==> src/rtl/regwr_pkg.sv <==
// Shared definitions for the register-write arbiter: address map, FSM states
// and the SETUP counter width.
package regwr_pkg;

    localparam int SETUP_W = 3;

    localparam logic [2:0] ADDR_CTRL   = 3'd0;
    localparam logic [2:0] ADDR_CFG0   = 3'd1;
    localparam logic [2:0] ADDR_CFG1   = 3'd2;
    localparam logic [2:0] ADDR_CFG2   = 3'd3;
    localparam logic [2:0] ADDR_WDDIV  = 3'd4;
    localparam logic [2:0] ADDR_WDKICK = 3'd5;

    typedef enum logic [1:0] {
        ST_IDLE,
        ST_SETUP,
        ST_STROBE,
        ST_ACK
    } state_t;

    function automatic logic addr_valid(input logic [2:0] addr);
        return addr <= ADDR_WDKICK;
    endfunction

    // Config registers are frozen while the motor runs; control and kick are not.
    function automatic logic addr_lockable(input logic [2:0] addr);
        return (addr >= ADDR_CFG0) && (addr <= ADDR_WDDIV);
    endfunction

endpackage

==> src/rtl/rr_arb2.sv <==
// Two-input arbiter with a last-grant pointer; grants are only issued while
// the caller is able to take a new transaction.
module rr_arb2 #(
    parameter int FIXED_PRIO = 0
) (
    input  logic clk,
    input  logic reset,
    input  logic take,
    input  logic req_a,
    input  logic req_b,
    output logic gnt_a,
    output logic gnt_b
);

    logic last_b;

    always_comb begin
        gnt_a = 1'b0;
        gnt_b = 1'b0;
        if (take) begin
            if (req_a && req_b) begin
                if ((FIXED_PRIO != 0) || last_b) gnt_a = 1'b1;
                else                             gnt_b = 1'b1;
            end else begin
                gnt_a = req_a;
                gnt_b = req_b;
            end
        end
    end

    always_ff @(posedge clk) begin
        if (reset)      last_b <= 1'b1;
        else if (gnt_a) last_b <= 1'b0;
        else if (gnt_b) last_b <= 1'b1;
    end

endmodule

==> src/rtl/regwr_arbiter.sv <==
// Arbitrates host and sequencer register writes onto one shared data bus with
// per-register load strobes, a setup window and a motor-running lockout.
//
// state     | meaning
// ST_IDLE   | waiting for a request; wrtdata holds the last written value
// ST_SETUP  | wrtdata driven, strobes low, SETUP cycles counted down
// ST_STROBE | one-cycle load strobe (or watchdog kick) for the latched address
// ST_ACK    | one-cycle ack to the winner, err set if the write was rejected
module regwr_arbiter
    import regwr_pkg::*;
#(
    parameter int SETUP      = 1,
    parameter int FIXED_PRIO = 0
) (
    input  logic       clk,
    input  logic       reset,
    input  logic       a_req,
    input  logic [2:0] a_addr,
    input  logic [7:0] a_data,
    output logic       a_ack,
    output logic       a_err,
    input  logic       b_req,
    input  logic [2:0] b_addr,
    input  logic [7:0] b_data,
    output logic       b_ack,
    output logic       b_err,
    input  logic       motorenaint,
    output logic [7:0] wrtdata,
    output logic       ctrlld,
    output logic       cfgld0,
    output logic       cfgld1,
    output logic       cfgld2,
    output logic       wdogdivld,
    output logic       wdreset,
    output logic       busy
);

    state_t             state, state_nxt;
    logic [SETUP_W-1:0] cnt;
    logic [2:0]         addr_q;
    logic               owner_b;
    logic               reject_q;
    logic               reject_now;
    logic               gnt_a, gnt_b;
    logic               strobe;

    rr_arb2 #(.FIXED_PRIO(FIXED_PRIO)) u_arb (
        .clk   (clk),
        .reset (reset),
        .take  (state == ST_IDLE),
        .req_a (a_req),
        .req_b (b_req),
        .gnt_a (gnt_a),
        .gnt_b (gnt_b)
    );

    // Evaluated against motorenaint in the final SETUP cycle only.
    assign reject_now = !addr_valid(addr_q) || (addr_lockable(addr_q) && motorenaint);

    always_ff @(posedge clk) begin
        if (reset) state <= ST_IDLE;
        else       state <= state_nxt;
    end

    always_comb begin
        state_nxt = state;
        case (state)
            ST_IDLE:   if (a_req || b_req) state_nxt = ST_SETUP;
            ST_SETUP:  if (cnt == '0) state_nxt = reject_now ? ST_ACK : ST_STROBE;
            ST_STROBE: state_nxt = ST_ACK;
            ST_ACK:    state_nxt = ST_IDLE;
            default:   state_nxt = ST_IDLE;
        endcase
    end

    always_ff @(posedge clk) begin
        if (reset) begin
            cnt      <= '0;
            addr_q   <= '0;
            wrtdata  <= '0;
            owner_b  <= 1'b0;
            reject_q <= 1'b0;
        end else begin
            if (gnt_a || gnt_b) begin
                addr_q  <= gnt_b ? b_addr : a_addr;
                wrtdata <= gnt_b ? b_data : a_data;
                owner_b <= gnt_b;
                cnt     <= SETUP_W'(SETUP - 1);
            end
            if (state == ST_SETUP) begin
                if (cnt != '0) cnt      <= cnt - 1'b1;
                else           reject_q <= reject_now;
            end
        end
    end

    assign strobe    = (state == ST_STROBE);
    assign ctrlld    = strobe && (addr_q == ADDR_CTRL);
    assign cfgld0    = strobe && (addr_q == ADDR_CFG0);
    assign cfgld1    = strobe && (addr_q == ADDR_CFG1);
    assign cfgld2    = strobe && (addr_q == ADDR_CFG2);
    assign wdogdivld = strobe && (addr_q == ADDR_WDDIV);
    assign wdreset   = strobe && (addr_q == ADDR_WDKICK);

    assign a_ack = (state == ST_ACK) && !owner_b;
    assign b_ack = (state == ST_ACK) && owner_b;
    assign a_err = a_ack && reject_q;
    assign b_err = b_ack && reject_q;
    assign busy  = (state != ST_IDLE);

endmodule
==> config.mk <==
export PLATFORM = ihp-sg13g2
export DESIGN_NAME = regwr_arbiter
export DESIGN_NICKNAME = d
export VERILOG_FILES = /design/src/rtl/regwr_pkg.sv /design/src/rtl/rr_arb2.sv /design/src/rtl/regwr_arbiter.sv
export SDC_FILE = /design/constraint.sdc
export NUM_CORES = 1
export LEC_CHECK = 0
export BUFFER_PORTS_ARGS = -buffer_cell sg13g2_buf_1
export CAP_MARGIN = 20
export CORE_MARGIN = 30
export CORE_UTILIZATION = 41
export CTS_CLUSTER_SIZE = 5
export DETAILED_ROUTE_END_ITERATION = 10
export PLACE_DENSITY = 0.7
export SLEW_MARGIN = 40
export SYNTH_ARGS = -nofsm -noshare
export SYNTH_HDL_FRONTEND = slang
export SYNTH_SLANG_ARGS = --single-unit
==> constraint.sdc <==
create_clock -name clk -period 1 [get_ports clk]
set_input_delay 0.1 -clock clk [delete_from_list [all_inputs] [get_ports clk]]
set_output_delay 0.1 -clock clk [all_outputs]
set_load 0.02 [all_outputs]
==> results.md, run 1 <==
* Outcome: completed
* Setup CP Type: reg2out
* Post-synth top cells: dfrbpq_1, nor2_1, nor4_1
* WP data required at 900 ps
* Clk pwr share at 0.180
* Hold Fails Final Rpt at 0
* Fin. max-slew vios at 0
* # hold bufs at CTS at 0
* Logic pwr share at 0.221
* Worst-case clock skew at 2.156 ps
* CTS buffer count at 5
* Sequential-to-total area share from yosys stat at 0.4438
* Clk sinks at 19
* Core ar. at between 0.004 and 0.005 mm²
* Util after Layout at 0.5781
* Layout Nets at between 200 and 250
* Top-Level Pins at between 40 and 50
* RSZ-0062 raised after global routing: yes
* Vias at about 1100
* Largest area contributor in the netlist: dfrbpq_1
* P_sw at around 460 µW
* Worst hold stages at 2
* Post-synthesis cell count at 126
* Internal power at approximately 1500 µW
* H-tree depth reported by CTS at 2
* Row count at 18
* Synthesized cell area at around 0.0021 mm²
* IO Port Bufs at between 40 and 50
* Sequential power share at 0.599
* Routing usage on Metal4 at 0
* Synth cell types at 24
* Slew HR at 0.9122
* Reg area at around 930 µm²
* DR pass1 iterations at 4
* R2R depth at 5
* Die Y at 131.5 µm
* Metal2 usage at 0.09997
* Die area at 0.01730 mm²
* CP max FO at 6
* Leakage at 0.1360 µW
* Antenna-violating nets left at 0
* #FFs+latches synth at 19
* Initial DRC count at 72
* Synth area leaders: dfrbpq_1, nor4_1, nor4_2, nor3_2, nor2_1
* # Taps at 0
* Yosys warns at 1
* Clock insertion delay at the later pin of the skew report at approximately 180 ps
* Area Overhead vs Synth at 33.22%
* Synth top area share at 0.4438
* Total Neg Setup Slack at 0 ps
* R2r setup slk at about 50 ps
* First-pass GRT wire length at a little over 8000 µm
* Max-fanout violation count at 0
* Largest net degree at the start of global routing at 9
* Worst min path class: in2reg
* Die width at ~130 µm
* Switching share of power at 0.2353
* Placer Congestion at 0.5083
* Share of cells above drive strength 1 at 0.2244
* Actual slew at the worst max-slew pin at about 220 ps
* WL/cell at about 26 µm
* GRT Max-Usage Layer: Metal2
* Layout fillers at 286
* CP Data Arrival Time at 870 ps
* Routed WL at 5340 µm
* Final worst-path cycle share at 0.9654
* CTS max path bufs at 2
* Worst setup SP type: flip-flop
* Primary FF master, synth: dfrbpq_1
* Vias in the first global route at 1186
* PwrDens at 699.9 mW/mm²
* Crit path capture type: primary output
* # DRC at 0
* CTS tree: done
* Final Setup Violations at 0
* DPL Wire Length at 4541 µm
* Worst-path clk slew at ~40 ps
* Vias per cell at about 5.4
* Root Driver: buf_4
* Total gr overflow at 0
* Max-cap violations at 0
* Maximum clock frequency at about 1000 MHz
* Period minus WS final at around 970 ps
* Max rail drop VDD at approximately 3.9 mV
* All-Layer GR Usage at 0.04218
* Antenna diodes at 0
* Effective utilization at floorplan at 0.4339
* Initial antenna violation count at 0
* Metal3 usage at 0.07169
* Syn Area/Cell at roughly 17 µm²
* Multi-input gate area at 0.001070 mm²
* Worst hold-check slack at approximately 140 ps
==> registers in the layout, indices dropped and copies added, names as in the netlist <==
register      flops
wrtdata           8
addr_q            3
cnt               3
state             2
owner_b           1
reject_q          1
u_arb.last_b      1
==> routing by layer <==
layer / vias up / wire (µm)
Metal2: 485 / 2799
Metal1: 605 / -
Metal3: 19 / 2495
Metal5: - / 0
Metal4: 0 / 44
==> worst paths after layout <==
check,startpoint,to
worst max-delay path,state[0],cfgld0
worst max register to register,state[1],wrtdata[4]
worst min register to register,cnt[2],cnt[2]
worst min-delay path,reset,wrtdata[3]
==> power by group through the flow <==
| stage | Clock (µW) | Sequential (µW) | Combinational, µW |
|---|---|---|---|
| after floorplan | 0 | 1200 | 264 |
| after global placement | 0 | 1170 | 392 |
| after global routing | 390 | 1180 | 477 |
| final | 352 | 1170 | 432 |
| after detailed placement | 0 | 1180 | 402 |
| after CTS | 372 | 1170 | 412 |
==> cell type report <==
type / instances / area share
tie: 19 / 0.04935
timing repair buffer: 65 / 0.1974
inverter: 4 / 0.007792
sequential: 19 / 0.3344
clock buffer: 5 / 0.02597
clock inverter: 1 / 0.001948
multi-input combinational: 92 / 0.3831
==> metrics by stage <==
step	area [µm²]	setup slack (ps)	total power, µW	std cells
final	2794	34.59	1956	205
after global placement	2589	107.2	1565	197
after CTS	2707	8.336	1951	204
after global routing	2794	-28.35	2045	205
after floorplan	2228	54.55	1460	144
after detailed placement	2589	7.973	1578	197
==> critical path, stage by stage, from the launching register on <==
cell,delay [ps]
dfrbpq_2,190
buf_8,80
nand3b_1,110
buf_4,110
nor3_2,70
buf_2,120
==> placed cells by master (no fill, tap or decap), types with 4 or more instances in the layout <==
cell type	n
a21oi_1	6
buf_1	51
buf_2	9
buf_4	7
dfrbpq_1	17
inv_1	5
nand2b_1	4
nor2_1	18
nor3_1	6
nor3_2	12
nor4_1	14
nor4_2	10
tiehi	19
==> what timing repair did <==
| action | in CTS | in global routing |
|---|---|---|
| setup endpoints to repair | 5 | 13 |
| gates cloned | 0 | 0 |
| pin swaps | 0 | 1 |
| setup buffers | 1 | 1 |
| gates resized for setup | 10 | 12 |
==> logic make-up after synthesis <==
family,count (synthesis),share of synthesized area
simple gates,82,0.4386
flops,19,0.4438
buf+inv,14,0.06834
compound gates,9,0.03893
xor+xnor,1,0.006920
other cells,1,0.003460
Power figures use the tool's default switching activity.
==> run 2: changes to the inputs <==
==> constraint.sdc (replaced) <==
create_clock -name clk -period 1 [get_ports clk]
set_input_delay 0.05 -clock clk [delete_from_list [all_inputs] [get_ports clk]]
set_output_delay 0.05 -clock clk [all_outputs]
set_load 0.02 [all_outputs]
==> run 2 against run 1 <==
Net effect: die area is the same; critical path depth shrank 1; first-iteration DRC count shrank 51%; final cell count shrank 1.5%; clock skew grew 0.95 ps; register-to-register slack is essentially flat; combinational power shrank 6.5%; clock power shrank 2%; non-clock buffer count shrank 3.
==> results.md, run 2 (synthesized netlist as in run 1, its figures left out) <==
* Outcome: completed
* Layout fillers at 289 (+1.0%)
* Metal3 usage at 0.06844 (-0.003249)
* Most common cell after layout, fill and taps aside: buf_1
* # DRC at 0 (unchanged)
* DPL Wire Length at 4475 µm (-1.4%)
* Biggest regs: wrtdata x8, addr_q x3, cnt x3
* # hold bufs at CTS at 0 (unchanged)
* Hold endpoint: wrtdata[4]
* CTS tree: done
* Total setup buffers inserted after CTS at 0 (-1)
* Max-cap violations at 0 (unchanged)
* Fin. max-slew vios at 0 (unchanged)
* Number of flip-flops in the largest register at 8 (unchanged)
* Antenna diodes at 0 (unchanged)
* Effective utilization at floorplan at 0.4339 (unchanged)
* Worst min path class: in2reg
* Placed cells at 196 (-0.51%)
* R2R depth at 4 (-1)
* Routing usage on Metal4 at 0 (unchanged)
* WP data required at 1060 ps (+160 ps)
* Die area at 0.01730 mm² (unchanged)
* R2r setup slk at 50 ps (about the same)
* GRT Max-Usage Layer: Metal2
* Hold Fails Final Rpt at 0 (unchanged)
* Routed WL at 5214 µm (-2.4%)
* Initial DRC count at 35 (-51%)
* Clk sinks at 19 (unchanged)
* Root Driver: buf_4
* WL/cell at 25.81 µm (-0.91%)
* Vias at 1135 (+2.3%)
* CP Data Arrival Time at 1010 ps (+140 ps)
* Total gr overflow at 0 (unchanged)
* Leakage at 0.1415 µW (+4.1%)
* Maximum clock frequency at 1053 MHz (+1.7%)
* IO Port Bufs at 45 (unchanged)
* WP buf/inv at 1 (-2)
* All-Layer GR Usage at 0.04063 (-0.001547)
* Worst hold-check slack at 100.3 ps (-34.76 ps)
* CP max FO at 8 (+2)
* DR pass1 iterations at 4 (unchanged)
* Clock insertion delay at the later pin of the skew report at 180 ps (about the same)
* Area Overhead vs Synth at 27.60%
* Max rail drop VDD at 4.354 mV (+11%)
* Actual slew at the worst max-slew pin at 228.8 ps (+8.560 ps)
* Slew HR at 0.9087 (-0.003414)
* Worst-path clk slew at 40 ps (about the same)
* Antenna-violating nets left at 0 (unchanged)
* Period minus WS final at 949.6 ps (-15.84 ps)
* Vias in the first global route at 1141 (-3.8%)
* Crit path capture type: flip-flop
* Initial antenna violation count at 0 (unchanged)
* Crit-path cells: or2_1, buf_1, nor4_1, nor4_2
* Critical hold path startpoint: reset
* Worst path slowest cell: nor4_1
* PwrDens at 715.7 mW/mm² (+2.3%)
* CP top delay family: simple AND/OR/NAND/NOR gates
* CTS max path bufs at 2 (unchanged)
* Max-fanout violation count at 0 (unchanged)
* # Taps at 0 (unchanged)
* Pre-CTS WS at 61.55 ps (+53.57 ps)
* Biggest register: wrtdata
* Vias per cell at 5.619 (+3.9%)
* Critical Path Max Stage Delay at 240 ps (+50 ps)
* Non-Filler Instances at 202 (-1.5%)
* Layout Nets at 230 (-1.3%)
* Placer Congestion at 0.5103 (+0.39%)
* Top-Level Pins at 46 (unchanged)
* Row count at 18 (unchanged)
* Final Setup Violations at 0 (unchanged)
* CTS buffer count at 5 (unchanged)
* Die width at 131.5 µm (unchanged)
* Core ar. at 0.004834 mm² (unchanged)
* H-tree depth reported by CTS at 2 (unchanged)
* Share of cells above drive strength 1 at 0.1584 (-0.06597)
* Worst-case clock skew at 3.103 ps (+0.9471 ps)
* R2R Path End: wrtdata[3]
* Setup CP Type: reg2reg
* Final worst-path cycle share at 0.9496 (-0.01584)
* Worst setup SP type: flip-flop
* Die Y at 131.5 µm (unchanged)
* Fin worst setup slack at 50.43 ps (+15.84 ps)
* Most frequent cells in the layout: buf_1, nor2_1, dfrbpq_1, tiehi, nor4_1
* First-pass GRT wire length at 7704 µm (-4.2%)
* Metal2 usage at 0.09710 (-0.002871)
* Largest net degree at the start of global routing at 9 (unchanged)
* Worst hold stages at 2 (unchanged)
* Reg-to-Reg Start: state[1]
-- run 2: what timing repair did --
| item | CTS | global route |
|---|---|---|
| hold endpoints to repair | 0 | 0 |
| endpoints found under the setup margin | 0 | 5 |
| resized for setup | 0 | 7 |
-- run 2: stage by stage --
step                      setup TNS (ps)  instance area, µm²  power (µW)    util
after floorplan                        0                2228        1460       -
after global placement                 0                2567        1560  0.5312
after detailed placement               0                2567        1575  0.5312
after CTS                              0                2645        1923  0.5473
after global routing              -1.408                2676        2003  0.5537
final                                  0                2676        1915  0.5537
-- run 2: worst max path at each step --
stage | startpoint | to | slack [ps] | cells past startpoint
CTS | state[1] | ctrlld | 10 | 4
global route | state[1] | wrtdata[1] | -1 | 5
floorplan | state[1] | addr_q[2] | 50 | 5
detailed placement | state[1] | wrtdata[3] | 60 | 4
global placement | state[1] | wrtdata[3] | 110 | 4
finish | state[1] | wrtdata[3] | 50 | 4
-- run 2: layout make-up --
type                            count  area (µm²)  share of cell area
Multi-Input combinational cell     92        1040              0.3885
Timing Repair Buffer               62       468.1              0.1749
Tie cell                           19       137.9             0.05153
Clock buffer                        5       72.58             0.02712
Sequential cell                    19       930.8              0.3478
Clock inverter                      1       5.443            0.002034
Inverter                            4       21.77            0.008136
-- run 2: layer usage --
layer   vias to the layer above  wire length (µm)  part of all wire
Metal5                        -                 0                 0
Metal3                       25              2449              0.47
Metal2                      511              2689              0.52
Metal1                      599                 -                 -
Metal4                        0                75             0.014
-- run 2: report_power, final --
group | switching [µW] | internal [µW]
Sequential | 39.3 | 1130
Clock | 158 | 186
Combinational | 248 | 156
-- run 2: worst register-to-register path, stage delays in order, from the launching register on --
cell,delay [ps]
dfrbpq_1,180
or2_1,160
buf_1,170
nor4_1,240
nor4_2,80
==> run 3: changes to the inputs <==
--- a/config.mk
+++ b/config.mk
@@ -5,13 +5,14 @@
 export SDC_FILE = /design/constraint.sdc
 export NUM_CORES = 1
 export LEC_CHECK = 0
+export ABC_AREA = 1
 export BUFFER_PORTS_ARGS = -buffer_cell sg13g2_buf_1
 export CAP_MARGIN = 20
 export CORE_MARGIN = 30
 export CORE_UTILIZATION = 41
 export CTS_CLUSTER_SIZE = 5
 export DETAILED_ROUTE_END_ITERATION = 10
-export PLACE_DENSITY = 0.7
+export PLACE_DENSITY = 0.71
 export SLEW_MARGIN = 40
 export SYNTH_ARGS = -nofsm -noshare
 export SYNTH_HDL_FRONTEND = slang
==> run 3 against run 2 <==
Net effect: clock power down 24%; register-to-register slack better by 50 ps; synthesized area down 7.5%; routed wire length down 5.6%; first-iteration DRC count up 20%; die area down 4.1%; sequential power up 5%; fmax up 5.9%; global-route usage up 0.17 points; via count down 5.9%; setup slack better by 53 ps; synthesized cell count up 9.5%.
==> results.md, run 3 <==
* Actual slew at the worst max-slew pin at 170.4 ps (-58.42 ps)
* Largest area contributor in the netlist: dfrbpq_1
* Syn Area/Cell at 14.06 µm² (-16%)
* Die Y at 128.8 µm (-2.1%)
* Most common cell in the netlist: a21oi_1
* Critical Path Max Stage Delay at 250 ps (about the same)
* CTS tree: done
* Crit-path cells: nor2_1, nand2_1, nor2_1, buf_1
* Period minus WS final at 896.8 ps (-52.72 ps)
* Synth area leaders: dfrbpq_1, a21oi_1, nand2_1, o21ai_1, nor2_1
* Most common cell after layout, fill and taps aside: buf_1
* Worst path slowest cell: dfrbpq_1
* Synthesized cell area at 0.001940 mm² (-7.5%)
* Clk sinks at 19 (unchanged)
* # hold bufs at CTS at 0 (unchanged)
* Sequential-to-total area share from yosys stat at 0.4799 (+0.03613)
* Antenna diodes at 0 (unchanged)
* Layout Nets at 237 (+3.0%)
* Largest net degree at the start of global routing at 9 (unchanged)
* Die width at 128.8 µm (-2.1%)
* Vias in the first global route at 1121 (-1.8%)
* Synth cell types at 22 (-8.3%)
* WL/cell at 23.56 µm (-8.7%)
* #FFs+latches synth at 19 (unchanged)
* Most frequent cells in the layout: buf_1, a21oi_1, nand2_1
* Fin. max-slew vios at 0 (unchanged)
* Biggest register: wrtdata
* Number of flip-flops in the largest register at 8 (unchanged)
* Worst-path clk slew at 60 ps (+20 ps)
* Most common cell type on the critical path: nor2_1
* Core ar. at 0.004638 mm² (-4.1%)
* CTS max path bufs at 2 (unchanged)
* Root Driver: buf_2
* Antenna-violating nets left at 0 (unchanged)
* PwrDens at 789.0 mW/mm² (+10%)
* Row count at 18 (unchanged)
* WP data required at 950 ps (-110 ps)
* Maximum clock frequency at 1115 MHz (+5.9%)
* CP Data Arrival Time at 850 ps (-160 ps)
* # Taps at 0 (unchanged)
* Synth top area share at 0.4799 (+0.03613)
* Worst-case clock skew at 7.862 ps (+4.759 ps)
* Vias per cell at 5.110 (-9.1%)
* All-Layer GR Usage at 0.04231 (+0.001679)
* Crit path capture type: primary output
* Max layer used: Metal4
* Worst setup SP type: flip-flop
* # DRC at 0 (unchanged)
* Hold Fails Final Rpt at 0 (unchanged)
* Routed WL at 4923 µm (-5.6%)
* CP max FO at 7 (-1)
* Share of cells above drive strength 1 at 0.1196 (-0.03880)
* RSZ-0062 raised after global routing: no
* Vias at 1068 (-5.9%)
* CTS buffer count at 5 (unchanged)
* Primary FF master, synth: dfrbpq_1
* First-pass GRT wire length at 7351 µm (-4.6%)
* Post-synthesis cell count at 138 (+9.5%)
* Layout fillers at 286 (-1.0%)
* Clock insertion delay at the later pin of the skew report at 200 ps (+20 ps)
* Final Setup Violations at 0 (unchanged)
* WL Metal3 at 2383 µm (-2.7%)
* Top-Level Pins at 46 (unchanged)
* Setup CP Type: reg2out
* Post-synth top cells: a21oi_1, nand2_1, dfrbpq_1
* Slew HR at 0.9320 (+0.02330)
* Max-cap violations at 0 (unchanged)
* Metal4 wire len at 51 µm (-32%)
* Max-fanout violation count at 0 (unchanged)
* Util after Layout at 0.5317 (-0.02199)
* Placer Congestion at 0.5349 (+4.8%)
* Total gr overflow at 0 (unchanged)
* Outcome: completed
* Yosys warns at 1 (unchanged)
* DR pass1 iterations at 4 (unchanged)
* Initial DRC count at 42 (+20%)
* Effective utilization at floorplan at 0.4182 (-0.01570)
* Max rail drop VDD at 5.759 mV (+32%)
* Metal2 Routed Length at 2487 µm (-7.5%)
* IO Port Bufs at 45 (unchanged)
* H-tree depth reported by CTS at 2 (unchanged)
* Final worst-path cycle share at 0.8968 (-0.05272)
* Leakage at 0.1428 µW (+0.92%)
* Worst min path class: in2reg
* Initial antenna violation count at 0 (unchanged)
* Biggest regs: wrtdata x8, addr_q x3, cnt x3
* DPL Wire Length at 4182 µm (-6.6%)
* Total Neg Setup Slack at 0 ps (unchanged)
* Area Overhead vs Synth at 27.13%
* Die area at 0.01658 mm² (-4.1%)
[run 3: cell count changes after synthesis, moves of 4 or more]
| cell | before | now |
|---|---|---|
| a21oi_1 | 6 | 28 |
| buf_1 | 5 | 1 |
| inv_1 | 4 | 14 |
| nand2_1 | 2 | 24 |
| nand2b_1 | 5 | 1 |
| nor2_1 | 19 | 13 |
| nor3_1 | 9 | 2 |
| nor3_2 | 9 | 0 |
| nor4_1 | 16 | 3 |
| nor4_2 | 8 | 0 |
| o21ai_1 | 3 | 12 |
| or2_1 | 4 | 0 |
[run 3: repair_timing]
action / in CTS / in global routing
gates cloned: 0 / 0
endpoints found under the hold margin: 0 / 0
setup buffers: 0 / 0
gates resized for setup: 2 / 6
endpoints found under the setup margin: 2 / 4
[run 3: path summary, 6_finish.rpt]
| check | from | to | slack (ps) | depth (start not counted) |
|---|---|---|---|---|
| worst max-delay path | addr_q[1] | ctrlld | 100 | 4 |
| worst min-delay path | b_data[2] | wrtdata[2] | 20 | 3 |
| worst max register to register | state[0] | wrtdata[4] | 100 | 6 |
| worst min register to register | reject_q | reject_q | 320 | 2 |
[run 3: where the power goes]
group	switching (µW)	total, µW	internal, µW
clock network	161	263	102
registers	63.2	1230	1170
logic	299	449	150
total	524	1950	1420
[run 3: cell families after synthesis]
kind of cell	Yosys count	share of synthesized area
other	1	0.003742
DFF	19	0.4799
AOI/OAI and AO/OA	41	0.1927
buffers and inverters	23	0.09635
and+or+nand+nor	54	0.2273
[run 3: metrics by stage]
stage	total power, µW	area, µm²	instances	hold slack (ps)	worst slack (ps)
finish	1945	2466	209	22.84	103.2
global route	2045	2466	209	3.327	11.43
CTS	1954	2444	209	14.44	17.80
detailed placement	1691	2390	203	224.7	110.9
global placement	1669	2390	203	221.0	152.1
floorplan	1552	2070	156	102.7	183.0
[run 3: metal layers]
metal / global-route usage / vias to the layer above
Metal1: - / 588
Metal2: 0.1047 / 468
Metal3: 0.06856 / 12
Metal4: 0 / 0
Metal5: 0 / -
[run 3: final cells by class]
cell class                      instances  area [µm²]  share of cell area
Clock inverter                          1       5.443            0.002208
Multi-Input combinational cell         95       829.2              0.3363
Inverter                               18       110.7             0.04489
Clock buffer                            5       45.36             0.01840
Tie cell                               19       137.9             0.05592
Sequential cell                        19       932.6              0.3782
Timing Repair Buffer                   52       404.6              0.1641
[run 3: critical path, delay by kind of cell, from the launching register on]
kind / cells / cell delay [ps]
flip-flops: 1 / 250
AND/OR/NAND/NOR: 3 / 260
buffers and inverters: 1 / 140
